[src/rtl/load_store_sequencer.sv]
// rtl/load_store_sequencer.sv - byte-addressed sized load/store to word-addressed four-phase memory sequencer
module load_store_sequencer #(
  parameter int SIZE = 32,
  localparam int SIZE_BYTES = SIZE / 8,
  localparam int OFFSET_SIZE = $clog2(SIZE_BYTES),
  localparam int MEMORY_WORD_ADDRESS_SIZE = SIZE - OFFSET_SIZE
) (
  input  logic                                clock,
  input  logic                                reset,
  input  logic                                request_valid,
  output logic                                request_ready,
  input  logic                                request_operation,
  input  logic [SIZE-1:0]                     request_address,
  input  logic [1:0]                          request_width,
  input  logic                                request_signed,
  input  logic [SIZE-1:0]                     request_data,
  output logic                                response_valid,
  output logic [SIZE-1:0]                     response_data,
  output logic                                memory_enable,
  output logic                                memory_operation,
  input  logic                                memory_ready,
  output logic [SIZE_BYTES-1:0]               memory_byte_mask,
  output logic [MEMORY_WORD_ADDRESS_SIZE-1:0] memory_word_address,
  input  logic [SIZE-1:0]                     memory_data_in,
  output logic [SIZE-1:0]                     memory_data_out
);

  typedef enum logic [2:0] {
    IDLE,
    FIRST_REQ,
    FIRST_RELEASE,
    SECOND_REQ,
    SECOND_RELEASE
  } state_t;

  state_t state;

  logic                                operation_q;
  logic                                signed_q;
  logic                                split_q;
  logic [OFFSET_SIZE-1:0]              offset_q;
  logic [SIZE-1:0]                     data_mask_q;
  logic [MEMORY_WORD_ADDRESS_SIZE-1:0] word1_q;
  logic [SIZE_BYTES-1:0]               mask_high_q;
  logic [SIZE-1:0]                     data_high_q;
  logic [SIZE-1:0]                     buffer0;
  logic [SIZE-1:0]                     buffer1;

  logic [1:0]                          width_clamped;
  logic [OFFSET_SIZE:0]                bytes;
  logic [OFFSET_SIZE-1:0]              offset;
  logic [MEMORY_WORD_ADDRESS_SIZE-1:0] word0;
  logic [SIZE_BYTES-1:0]               lanes;
  logic [SIZE-1:0]                     data_mask;
  logic [2*SIZE-1:0]                   wide_data;
  logic [2*SIZE_BYTES-1:0]             wide_mask;
  logic                                split;

  logic [2*SIZE-1:0]                   assembled;
  logic [SIZE-1:0]                     truncated;
  logic [SIZE-1:0]                     sign_select;
  logic [SIZE-1:0]                     read_result;

  assign request_ready = (state == IDLE) && !reset;

  // Alignment of the incoming request; a two-word window lets one shift cover the split case.
  always_comb begin
    width_clamped = request_width;
    if (request_width > 2'(OFFSET_SIZE)) width_clamped = 2'(OFFSET_SIZE);
    bytes = (OFFSET_SIZE + 1)'(1) << width_clamped;
    offset = request_address[OFFSET_SIZE-1:0];
    word0 = request_address[SIZE-1:OFFSET_SIZE];
    lanes = ~({SIZE_BYTES{1'b1}} << bytes);
    for (int i = 0; i < SIZE; i++) data_mask[i] = lanes[i/8];
    wide_data = {{SIZE{1'b0}}, request_data & data_mask} << {offset, 3'b000};
    wide_mask = {{SIZE_BYTES{1'b0}}, lanes} << offset;
    split = ({1'b0, offset} + bytes) > (OFFSET_SIZE + 1)'(SIZE_BYTES);
  end

  // The sign bit is the top set bit of the data mask.
  always_comb begin
    assembled = {(split_q ? buffer1 : {SIZE{1'b0}}), buffer0} >> {offset_q, 3'b000};
    truncated = assembled[SIZE-1:0] & data_mask_q;
    sign_select = data_mask_q & ~(data_mask_q >> 1);
    read_result = truncated;
    if (signed_q && |(truncated & sign_select)) read_result = truncated | ~data_mask_q;
  end

  always_ff @(posedge clock) begin
    if (reset) begin
      state               <= IDLE;
      memory_enable       <= 1'b0;
      memory_operation    <= 1'b0;
      memory_byte_mask    <= '0;
      memory_word_address <= '0;
      memory_data_out     <= '0;
      response_valid      <= 1'b0;
      response_data       <= '0;
      operation_q         <= 1'b0;
      signed_q            <= 1'b0;
      split_q             <= 1'b0;
      offset_q            <= '0;
      data_mask_q         <= '0;
      word1_q             <= '0;
      mask_high_q         <= '0;
      data_high_q         <= '0;
      buffer0             <= '0;
      buffer1             <= '0;
    end else begin
      response_valid <= 1'b0;
      case (state)
        IDLE: begin
          if (request_valid) begin
            operation_q         <= request_operation;
            signed_q            <= request_signed;
            split_q             <= split;
            offset_q            <= offset;
            data_mask_q         <= data_mask;
            word1_q             <= word0 + MEMORY_WORD_ADDRESS_SIZE'(1);
            mask_high_q         <= wide_mask[2*SIZE_BYTES-1:SIZE_BYTES];
            data_high_q         <= request_operation ? wide_data[2*SIZE-1:SIZE] : '0;
            memory_enable       <= 1'b1;
            memory_operation    <= request_operation;
            memory_byte_mask    <= wide_mask[SIZE_BYTES-1:0];
            memory_word_address <= word0;
            memory_data_out     <= request_operation ? wide_data[SIZE-1:0] : '0;
            state               <= FIRST_REQ;
          end
        end
        FIRST_REQ: begin
          if (memory_ready) begin
            buffer0       <= memory_data_in;
            memory_enable <= 1'b0;
            state         <= FIRST_RELEASE;
          end
        end
        FIRST_RELEASE: begin
          if (!memory_ready) begin
            if (split_q) begin
              memory_enable       <= 1'b1;
              memory_byte_mask    <= mask_high_q;
              memory_word_address <= word1_q;
              memory_data_out     <= data_high_q;
              state               <= SECOND_REQ;
            end else begin
              response_valid <= 1'b1;
              response_data  <= operation_q ? '0 : read_result;
              state          <= IDLE;
            end
          end
        end
        SECOND_REQ: begin
          if (memory_ready) begin
            buffer1       <= memory_data_in;
            memory_enable <= 1'b0;
            state         <= SECOND_RELEASE;
          end
        end
        SECOND_RELEASE: begin
          if (!memory_ready) begin
            response_valid <= 1'b1;
            response_data  <= operation_q ? '0 : read_result;
            state          <= IDLE;
          end
        end
        default: state <= IDLE;
      endcase
    end
  end

endmodule

[config.mk]
export PLATFORM = ihp-sg13g2
export DESIGN_NAME = load_store_sequencer
export DESIGN_NICKNAME = d
export VERILOG_FILES = /design/src/rtl/load_store_sequencer.sv
export SDC_FILE = /design/constraint.sdc
export NUM_CORES = 1
export LEC_CHECK = 0
export BUFFER_PORTS_ARGS = -buffer_cell sg13g2_buf_2
export CORE_ASPECT_RATIO = 1.4
export CORE_UTILIZATION = 55
export CTS_CLUSTER_SIZE = 8
export DETAILED_ROUTE_END_ITERATION = 10
export GPL_ROUTABILITY_DRIVEN = 0
export PLACE_DENSITY = 0.88
export SYNTH_ARGS = -nofsm -noshare
export SYNTH_HDL_FRONTEND = slang
export SYNTH_SLANG_ARGS = --single-unit
[constraint.sdc]
create_clock -name clock -period 3.01 [get_ports clock]
set_input_delay 0.4515 -clock clock [delete_from_list [all_inputs] [get_ports clock]]
set_output_delay 0.4515 -clock clock [all_outputs]
set_load 0.01 [all_outputs]
==> results of run 1 <==
[area by class of cell]
type / count / area (um^2)
fill: 1877 / 12800
sequential: 223 / 10920
multi-input combinational: 982 / 9841
timing repair buffer: 338 / 2825
tie: 223 / 1618
clock buffer: 33 / 1388
inverter: 14 / 81.65
clock inverter: 1 / 5.443
[worst max-delay path, cell delays in order, from the launching register on]
cell,delay (ns)
dfrbpq_1,0.23
buf_1,0.18
nand3_1,0.17
a21oi_1,0.41
buf_1,0.23
buf_1,0.19
buf_1,0.19
nor2_1,0.06
nor3_1,0.11
[routing by layer]
metal   vias to the layer above  share of wire  global-route usage
Metal5                        -       0.000080                   0
Metal4                        2          0.079             0.01500
Metal3                      510           0.40              0.1641
Metal2                     5154           0.52              0.3167
Metal1                     5582              -                   -
[cells in the mapped netlist, types with 3 or more instances]
master / number / area (um^2)
nand2_1: 231 / 1677
dfrbpq_1: 223 / 10920
nor2_1: 146 / 1060
a21oi_1: 114 / 1034
mux2_1: 82 / 1488
o21ai_1: 76 / 689.5
nor3_1: 75 / 680.4
buf_1: 65 / 471.7
a22oi_1: 56 / 607.5
buf_2: 49 / 444.5
a221oi_1: 39 / 566.1
and2_1: 22 / 199.6
and3_1: 20 / 254.0
nand3_1: 14 / 127.0
xnor2_1: 14 / 203.2
xor2_1: 14 / 203.2
buf_4: 12 / 174.2
a21o_1: 11 / 139.7
inv_1: 11 / 59.88
nand3b_1: 11 / 139.7
nand4_1: 10 / 108.9
or2_1: 9 / 81.65
nor4_2: 7 / 152.4
and4_1: 5 / 72.58
buf_8: 4 / 94.35
nand2b_1: 4 / 36.29
nor2_2: 4 / 43.55
nor4_1: 4 / 43.55
inv_2: 3 / 21.77
nor2b_1: 3 / 27.22
nor3_2: 3 / 48.99
[flip-flops by register name, summed over array words and instances (netlist names), 2 cells and up]
| register | count |
|---|---|
| mask_high_q | 2 |
| offset_q | 2 |
| memory_byte_mask | 4 |
| buffer0 | 32 |
| data_mask_q | 3 |
| memory_word_address | 30 |
| buffer1 | 24 |
| data_high_q | 24 |
| word1_q | 30 |
| response_data | 32 |
| state | 3 |
| memory_data_out | 32 |
[report_power, final]
part	switching [W]	internal (W)
Sequential	0.0000591	0.00420
Clock	0.000837	0.00147
Combinational	0.000406	0.000258
Total	0.00130	0.00592
[cells by family after synthesis]
kind of cell,synth area share
and+or+nand+nor,0.2179
AOI/OAI and AO/OA,0.1391
DFF,0.4957
buffers and inverters,0.05747
muxes,0.07097
xor gates and xnor gates,0.01844
other,0.0003293
[per-stage QoR]
| stage | hold WS [ns] | power [W] | setup WS (ns) |
|---|---|---|---|
| CTS | 0.2828 | 0.007221 | 1.094 |
| global route | 0.2871 | 0.007410 | 0.9057 |
| detailed placement | 0.2757 | 0.004935 | 0.9612 |
| global placement | 0.2717 | 0.004915 | 1.068 |
| floorplan | 0.2631 | 0.004687 | 1.595 |
| finish | 0.2820 | 0.007222 | 1.107 |
[worst paths after layout]
check | endpoint | cells after the start
worst max-delay path | memory_data_out[17] | 8
worst min-delay path | response_data[24] | 2
worst max register to register | memory_data_out[17] | 8
worst min register to register | response_data[24] | 2
==> results.toml, run 1 <==
[worst_setup_path]
crit_fanout = 8
start_kind = "flop"
worstPathRequired_ns = 3.18
cp_data_arrival_time_ns = 2.07
cp-end-kind = "flop"
r2r_start = "state[1]"
reg2reg_slack_ns = 1.11
path_class = "reg2reg"
crit_start = "state[1]"

[finish]
antenna_cells = 0
nNetsFinal = 1919
synthToLayoutAreaGrowth_pct = 21.08
drive_gt1_frac = 0.1428
layout_common_cells = "nand2_1, dfrbpq_1, tiehi"
final_common_cell = "nand2_1"
layoutNonFillerInstCount = 1814
postLayoutCellArea_um2 = 26680
utilization = 0.6758

[drt]
firstDrtPassIters = 8
drtAntennaViolNets = 0
drc = 0
drt-vias-per-instance = 6.201
metal3WireLength_mm = 20.16
wl_mm = 50.31
drt_iter0_markers = 849
num_vias = 11248
metal2_length_mm = 26.18
post_drt_wl_per_cell_um = 27.73
wl_metal4_mm = 3.966

[timing]
max_slew.worst_pin.slew_ns = 0.6212
maxSlewViolCount = 0
fin_crit_ns = 1.903
period_share = 0.6321
hold_violations = 0
drv_fanout = 0
setup_violations = 0
max_freq_ghz = 0.5256
slew_headroom = 0.7522
clock_skew_ns = 0.01028
rsz0062_at_grt = "false"
setup_tns_ns = 0

[placement]
portBuffers = 205
placed_area_um2 = 25290
place_inst = 1780
dpl.hpwl_mm = 40.58

[global_routing]
grt_overflow = 0
grt_max_degree = 9
grt_antenna_before_repair = 0
grt.total_usage = 0.1191
grt_pass1_wl_mm = 76.77
grt_pass1_vias = 11032

[floorplan]
die_area_um2 = 55510
initial_utilization = 0.5582
nWellTaps = 0
fp.dieW_um = 204.2
ios = 206
core-area_um2 = 39490
rows = 62
fp.dieH_um = 271.9

[cts]
h-tree-depth = 2
clk_latency_ns = 0.31
cts-root-buf = "buf_8"
clkTransAtPathRegs_ns = 0.03
cts_buffers = 33
holdBufCountCts = 0
postCtsSetupRepairBufs = 0
cts_tree = "done"
clock_sinks = 223
cts_buffer_depth = 3
cts_resized = 0

[synthesis]
postSynthAreaPerCell_um2 = 16.33
synth_seq_area_share = 0.4957
dominantRegCellSynth = "dfrbpq_1"
synthCells = 1350
ys_ff_latch = 223
yosysWarnings = 1
synth_cell_types = 37
syn_area_um2 = 22040

[flow_run]
drv_cap = 0

[hold_path]
hold_path.class = "reg2reg"
worstHoldStart = "response_data[24]"

[power]
ir_drop_uv = 4410
leakage_nw = 956.6
powerDensity_nw_per_um2 = 270.6

[status]
status = "completed"
Note: power is estimated with default switching activity, not from simulation.
==> run 2: changes to the inputs <==
==> constraint.sdc (replaced) <==
create_clock -name clock -period 1.9 [get_ports clock]
set_input_delay 0.285 -clock clock [delete_from_list [all_inputs] [get_ports clock]]
set_output_delay 0.285 -clock clock [all_outputs]
set_load 0.01 [all_outputs]
==> run 2 against run 1 <==
Fmax is 22% higher. Cell area increased by 0.78%. Via count up 1.2%. First-iteration DRC count up 18%. Largest cell class unchanged. Combinational power is 63% higher. Core utilization up 0.53 points. Non-clock buffer count up 22. Die area did not move.
==> results.toml, run 2 (synthesis gave the netlist of run 1 again) <==
[status]
status = "completed"

[drt]
top_layer = "Metal5"
drc = 0
wl_mm = 51.60
firstDrtPassIters = 5
metal3WireLength_mm = 20.18
drtAntennaViolNets = 0
metal2_length_mm = 26.83
drt-vias-per-instance = 6.199
drt_iter0_markers = 1005
post_drt_wl_per_cell_um = 28.10
num_vias = 11382
wl_metal4_mm = 4.585

[worst_setup_path]
cp-end-kind = "flop"
path_cells = "buf_1, buf_2, buf_1, mux2_1, nand2_1, o21ai_1, a22oi_1, nand2_1"
cp_data_arrival_time_ns = 1.72
crit_fanout = 8
max_stage_delay_ns = 0.28
cpMaxStageDelayCell = "dfrbpq_1"
start_kind = "flop"
path_class = "reg2reg"
worstPathRequired_ns = 2.06

[global_routing]
grt_pass1_wl_mm = 78.90
grt_max_degree = 9
grt_overflow = 0
grt.total_usage = 0.1224
grt_pass1_vias = 11265
grt_antenna_before_repair = 0

[timing]
hold_violations = 0
setup_tns_ns = 0
max_freq_ghz = 0.6430
maxSlewViolCount = 0
setup_violations = 0
drv_fanout = 0
max_slew.worst_pin.slew_ns = 0.4386
fin_crit_ns = 1.555
period_share = 0.8186
clock_skew_ns = 0.009334
rsz0062_at_grt = "false"
slew_headroom = 0.8251

[finish]
layout_common_cells = "nand2_1, dfrbpq_1, tiehi"
final_common_cell = "nand2_1"
utilization = 0.6811
nNetsFinal = 1941
antenna_cells = 0
synthToLayoutAreaGrowth_pct = 22.02
drive_gt1_frac = 0.1481
top_regs = "buffer0 x32, memory_data_out x32, response_data x32"
final.fill_count = 1913
multi_input_area_um2 = 9841
seq_area_um2 = 10920

[placement]
dpl.hpwl_mm = 41.88
portBuffers = 205

[floorplan]
rows = 62
die_area_um2 = 55510
fp.dieW_um = 204.2
ios = 206
core-area_um2 = 39490
fp.dieH_um = 271.9
initial_utilization = 0.5582
nWellTaps = 0

[cts]
h-tree-depth = 2
cts_tree = "done"
clock_sinks = 223
holdBufCountCts = 0
postCtsSetupRepairBufs = 0
cts_resized = 0
cts-root-buf = "buf_8"
cts_buffers = 33
cts_buffer_depth = 3
clk_latency_ns = 0.31
clkTransAtPathRegs_ns = 0.03

[hold_path]
hold_path.class = "in2reg"

[flow_run]
drv_cap = 0

[power]
leakage_nw = 938.3
ir_drop_uv = 6358
powerDensity_nw_per_um2 = 426.3
run 2: changes by cell type in the layout (fill, tap and decap cells not counted), sizes merged:
| cell | previous run | this run |
|---|---|---|
| buf | 371 | 393 |
run 2: layout make-up:
class	instances	share of cell area
Inverter	14	0.003036
Clock inverter	1	0.0002024
Tie cell	223	0.06018
Sequential cell	223	0.4062
Multi-Input combinational cell	982	0.3659
Timing Repair Buffer	360	0.1128
Clock buffer	33	0.05161
run 2: worst max-delay path: cells and delay by family (launching register included):
family | cells | cell delay, ns
multiplexers | 1 | 0.22
AND/OR/NAND/NOR | 2 | 0.12
buffers and inverters | 3 | 0.60
flip-flops | 1 | 0.28
AO/OA/AOI/OAI | 2 | 0.21
run 2: final timing paths:
path                            end  cells after the start               start  slack, ns
setup / recovery  response_data[12]                      8         offset_q[0]       0.34
setup reg to reg  response_data[12]                      8         offset_q[0]       0.34
hold / removal          buffer0[26]                      3  memory_data_in[26]       0.16
hold reg to reg   response_data[17]                      2   response_data[17]       0.28
run 2: through the flow:
stage / area (um^2) / total power, W / hold WS, ns / cells / setup slack (ns)
after global routing: 26890 / 0.01177 / 0.1263 / 1836 / 0.2226
after global placement: 25500 / 0.007804 / 0.2706 / 1802 / 0.3548
after floorplan: 23650 / 0.007424 / 0.2631 / 1572 / 0.6647
final: 26890 / 0.01146 / 0.1566 / 1836 / 0.3447
after CTS: 26890 / 0.01147 / 0.1347 / 1836 / 0.3515
after detailed placement: 25500 / 0.007846 / 0.2749 / 1802 / 0.3108
run 2: report_power, final:
part	switching (W)	internal (W)
clock network	0.00132	0.00232
registers	0.0000962	0.00665
logic	0.000655	0.000422
total	0.00207	0.00939
run 2: metal layers:
layer | vias to the layer above | track usage
Metal1 | 5632 | -
Metal2 | 5166 | 0.3300
Metal3 | 577 | 0.1666
Metal4 | 7 | 0.01363
Metal5 | - | 0
==> run 3: changes to the inputs <==
--- a/config.mk
+++ b/config.mk
@@ -5,9 +5,10 @@
 export SDC_FILE = /design/constraint.sdc
 export NUM_CORES = 1
 export LEC_CHECK = 0
+export ABC_AREA = 1
 export BUFFER_PORTS_ARGS = -buffer_cell sg13g2_buf_2
 export CORE_ASPECT_RATIO = 1.4
-export CORE_UTILIZATION = 55
+export CORE_UTILIZATION = 52
 export CTS_CLUSTER_SIZE = 8
 export DETAILED_ROUTE_END_ITERATION = 10
 export GPL_ROUTABILITY_DRIVEN = 0
==> constraint.sdc (replaced) <==
create_clock -name clock -period 1.3 [get_ports clock]
set_input_delay 0.195 -clock clock [delete_from_list [all_inputs] [get_ports clock]]
set_output_delay 0.195 -clock clock [all_outputs]
set_load 0.01 [all_outputs]
==> run 3 against run 2 <==
The run now ends with negative setup slack unresolved. Synthesized cell count up 7.6%. Worst hold slack worse by 0.095 ns. Sequential power up 80%. Global-route usage grew 0.49 points. Via count is 16% higher. Register-to-register slack worse by 0.60 ns. Non-clock buffer count up 204. Critical endpoint is now word1_q[24]. Largest power group unchanged. Highest routed layer unchanged.
==> results.toml, run 3 <==
[floorplan]
initial_utilization = 0.5323
nWellTaps = 0
fp.dieW_um = 205.9
ios = 206
core-area_um2 = 39930
die_area_um2 = 56450
rows = 62
fp.dieH_um = 274.2

[timing]
rsz0062_at_grt = "true"
max_freq_ghz = 0.6166
clock_skew_ns = 0.007597
period_share = 1.248
whs_ns = 0.06117
maxSlewViolCount = 0
drv_fanout = 0
fin_crit_ns = 1.622
max_slew.worst_pin.slew_ns = 0.3121
setup_tns_ns = -13.63
slew_headroom = 0.8755
worst_slack_ns = -0.3218
hold_violations = 0
setup_violations = 115

[synthesis]
synth_top_area_frac = 0.5140
postSynthAreaPerCell_um2 = 14.63
syn_area_um2 = 21260
yosysWarnings = 1
synth_area_leaders = "dfrbpq_1, a21oi_1, o21ai_1"
dominantRegCellSynth = "dfrbpq_1"
synth_common_cells = "a21oi_1, o21ai_1, dfrbpq_1"
yosysMostFrequentCell = "a21oi_1"
ys_ff_latch = 223
yosysTopAreaCell = "dfrbpq_1"
synthCells = 1453
synth_cell_types = 25
synth_seq_area_share = 0.5140

[global_routing]
grt_max_degree = 9
grt.total_usage = 0.1273
grt_overflow = 0
grt_pass1_vias = 12314
grt_pass1_wl_mm = 84.61
grt_antenna_before_repair = 0

[worst_setup_path]
r2r-end = "state[1]"
worstPathRequired_ns = 1.48
start_kind = "primary input"
cp_data_arrival_time_ns = 1.80
r2r_start = "state[2]"
rr_worst_depth = 18
cp-end-kind = "flop"
path_class = "in2reg"
reg2reg_slack_ns = -0.26
crit_fanout = 4

[placement]
dpl.hpwl_mm = 42.73
portBuffers = 205
placed_area_um2 = 26350

[drt]
num_vias = 13252
firstDrtPassIters = 5
wl_mm = 58.78
drc = 0
post_drt_wl_per_cell_um = 27.26
drt-vias-per-instance = 6.147
drt_iter0_markers = 1112
drtAntennaViolNets = 0

[power]
clkPwrFrac = 0.197
powerDensity_nw_per_um2 = 912.7
p_sw_w = 0.007300
ir_drop_uv = 19860
pwr-share-comb = 0.359
leakage_nw = 890.5
power_frac_seq = 0.444
switching_share = 0.2681
p_int_w = 0.01992

[cts]
cts_tree = "done"
cts-root-buf = "buf_8"
clkTransAtPathRegs_ns = 0.03
h-tree-depth = 2
cts_buffer_depth = 3
clock_sinks = 223
cts_buffers = 33
holdBufCountCts = 0
clk_latency_ns = 0.30

[finish]
top_regs = "buffer0 x32, memory_data_out x32, response_data x32"
final_common_cell = "a21oi_1"
drive_gt1_frac = 0.2203
postLayoutCellArea_um2 = 29830
multi_input_area_um2 = 9087
nNetsFinal = 2261
antenna_cells = 0
seq_area_um2 = 10930
final.fill_count = 1598
layout_common_cells = "a21oi_1, buf_2, buf_1"
synthToLayoutAreaGrowth_pct = 40.33

[hold_path]
worstHoldStart = "request_signed"
hold_path_depth = 3
hold_end = "signed_q"
hold_path.class = "in2reg"

[status]
violations = "negative setup slack"
status = "finished with violations"

[flow_run]
drv_cap = 0
run 3: cell types whose count changed in the layout (fill, tap and decap cells not counted), moves of 57 or more:
cell and delta:
nor3_1 -68, mux2_1 -82, inv_1 +112, buf_1 +103, nand2_2 +57, a21oi_1 +147
nand2_1 -76, o21ai_1 +165, nor2_1 -74
run 3: stage by stage:
| step | util | instances | total power [W] | worst slack, ns |
|---|---|---|---|---|
| finish | 0.7469 | 2156 | 0.02722 | -0.3218 |
| global route | 0.7469 | 2156 | 0.02819 | -0.3774 |
| CTS | 0.7226 | 2125 | 0.02564 | -0.1546 |
| detailed placement | 0.6598 | 2042 | 0.01867 | -0.5403 |
| global placement | 0.6595 | 2040 | 0.01841 | -0.4741 |
| floorplan | - | 1675 | 0.01529 | -0.5629 |
run 3: layout make-up:
type,count,share of cell area
multi-input cells,980,0.3046
tie cells,223,0.05426
clock inverters,1,0.0001825
flip-flops and latches,223,0.3665
clock buffers,33,0.04653
repair buffers,564,0.2029
inverters,132,0.02500
run 3: kinds of logic (layout without fill, tap and decap cells):
logic type / after synthesis / in the layout / share of synthesized area
XOR/XNOR: 12 / 12 / 0.008195
AO/OA/AOI/OAI: 587 / 587 / 0.2589
flip-flops: 223 / 223 / 0.5140
AND/OR/NAND/NOR: 381 / 381 / 0.1416
other: 1 / 223 / 0.0003415
buffers and inverters: 249 / 730 / 0.07691
run 3: what timing repair did:
action | 4_1_cts | 5_1_grt
setup buffers | 53 | 47
gates resized for setup | 100 | 119
pin swaps | 32 | 49
endpoints found under the setup margin | 112 | 130
run 3: power groups by stage:
stage / logic [W] / clock network, W / registers (W)
after floorplan: 0.00320 / 0 / 0.0121
after global placement: 0.00635 / 0 / 0.0121
after detailed placement: 0.00655 / 0 / 0.0121
after CTS: 0.00823 / 0.00536 / 0.0120
after global routing: 0.0104 / 0.00560 / 0.0122
final: 0.00978 / 0.00537 / 0.0121
run 3: worst max-delay path by stage:
stage	endpoint	from	slack, ns
after floorplan	word1_q[29]	request_address[3]	-0.56
after global placement	word1_q[24]	request_address[3]	-0.47
after detailed placement	word1_q[26]	request_address[3]	-0.54
after CTS	word1_q[27]	request_address[3]	-0.15
after global routing	word1_q[24]	request_address[3]	-0.38
final	word1_q[24]	request_address[3]	-0.32
run 3: layer usage:
layer   global-route usage  wire length, um  up-vias
Metal1                   -                -     6305
Metal2              0.3337            29360     6024
Metal3              0.1755            22450      906
Metal4             0.01681             6877       17
Metal5                   0               91        -
run 3: critical path: stages:
cell and delay, ns:
buf_16 0.05, nand2_2 0.06, nor3_2 0.09, nand4_1 0.11, buf_2 0.12, nor3_2 0.09, nand4_1 0.19, nor3_2 0.13
nand3_1 0.17, nor3_2 0.17, buf_2 0.14, nand3_1 0.13, nand2_2 0.06, nand2_2 0.05, a21oi_2 0.06
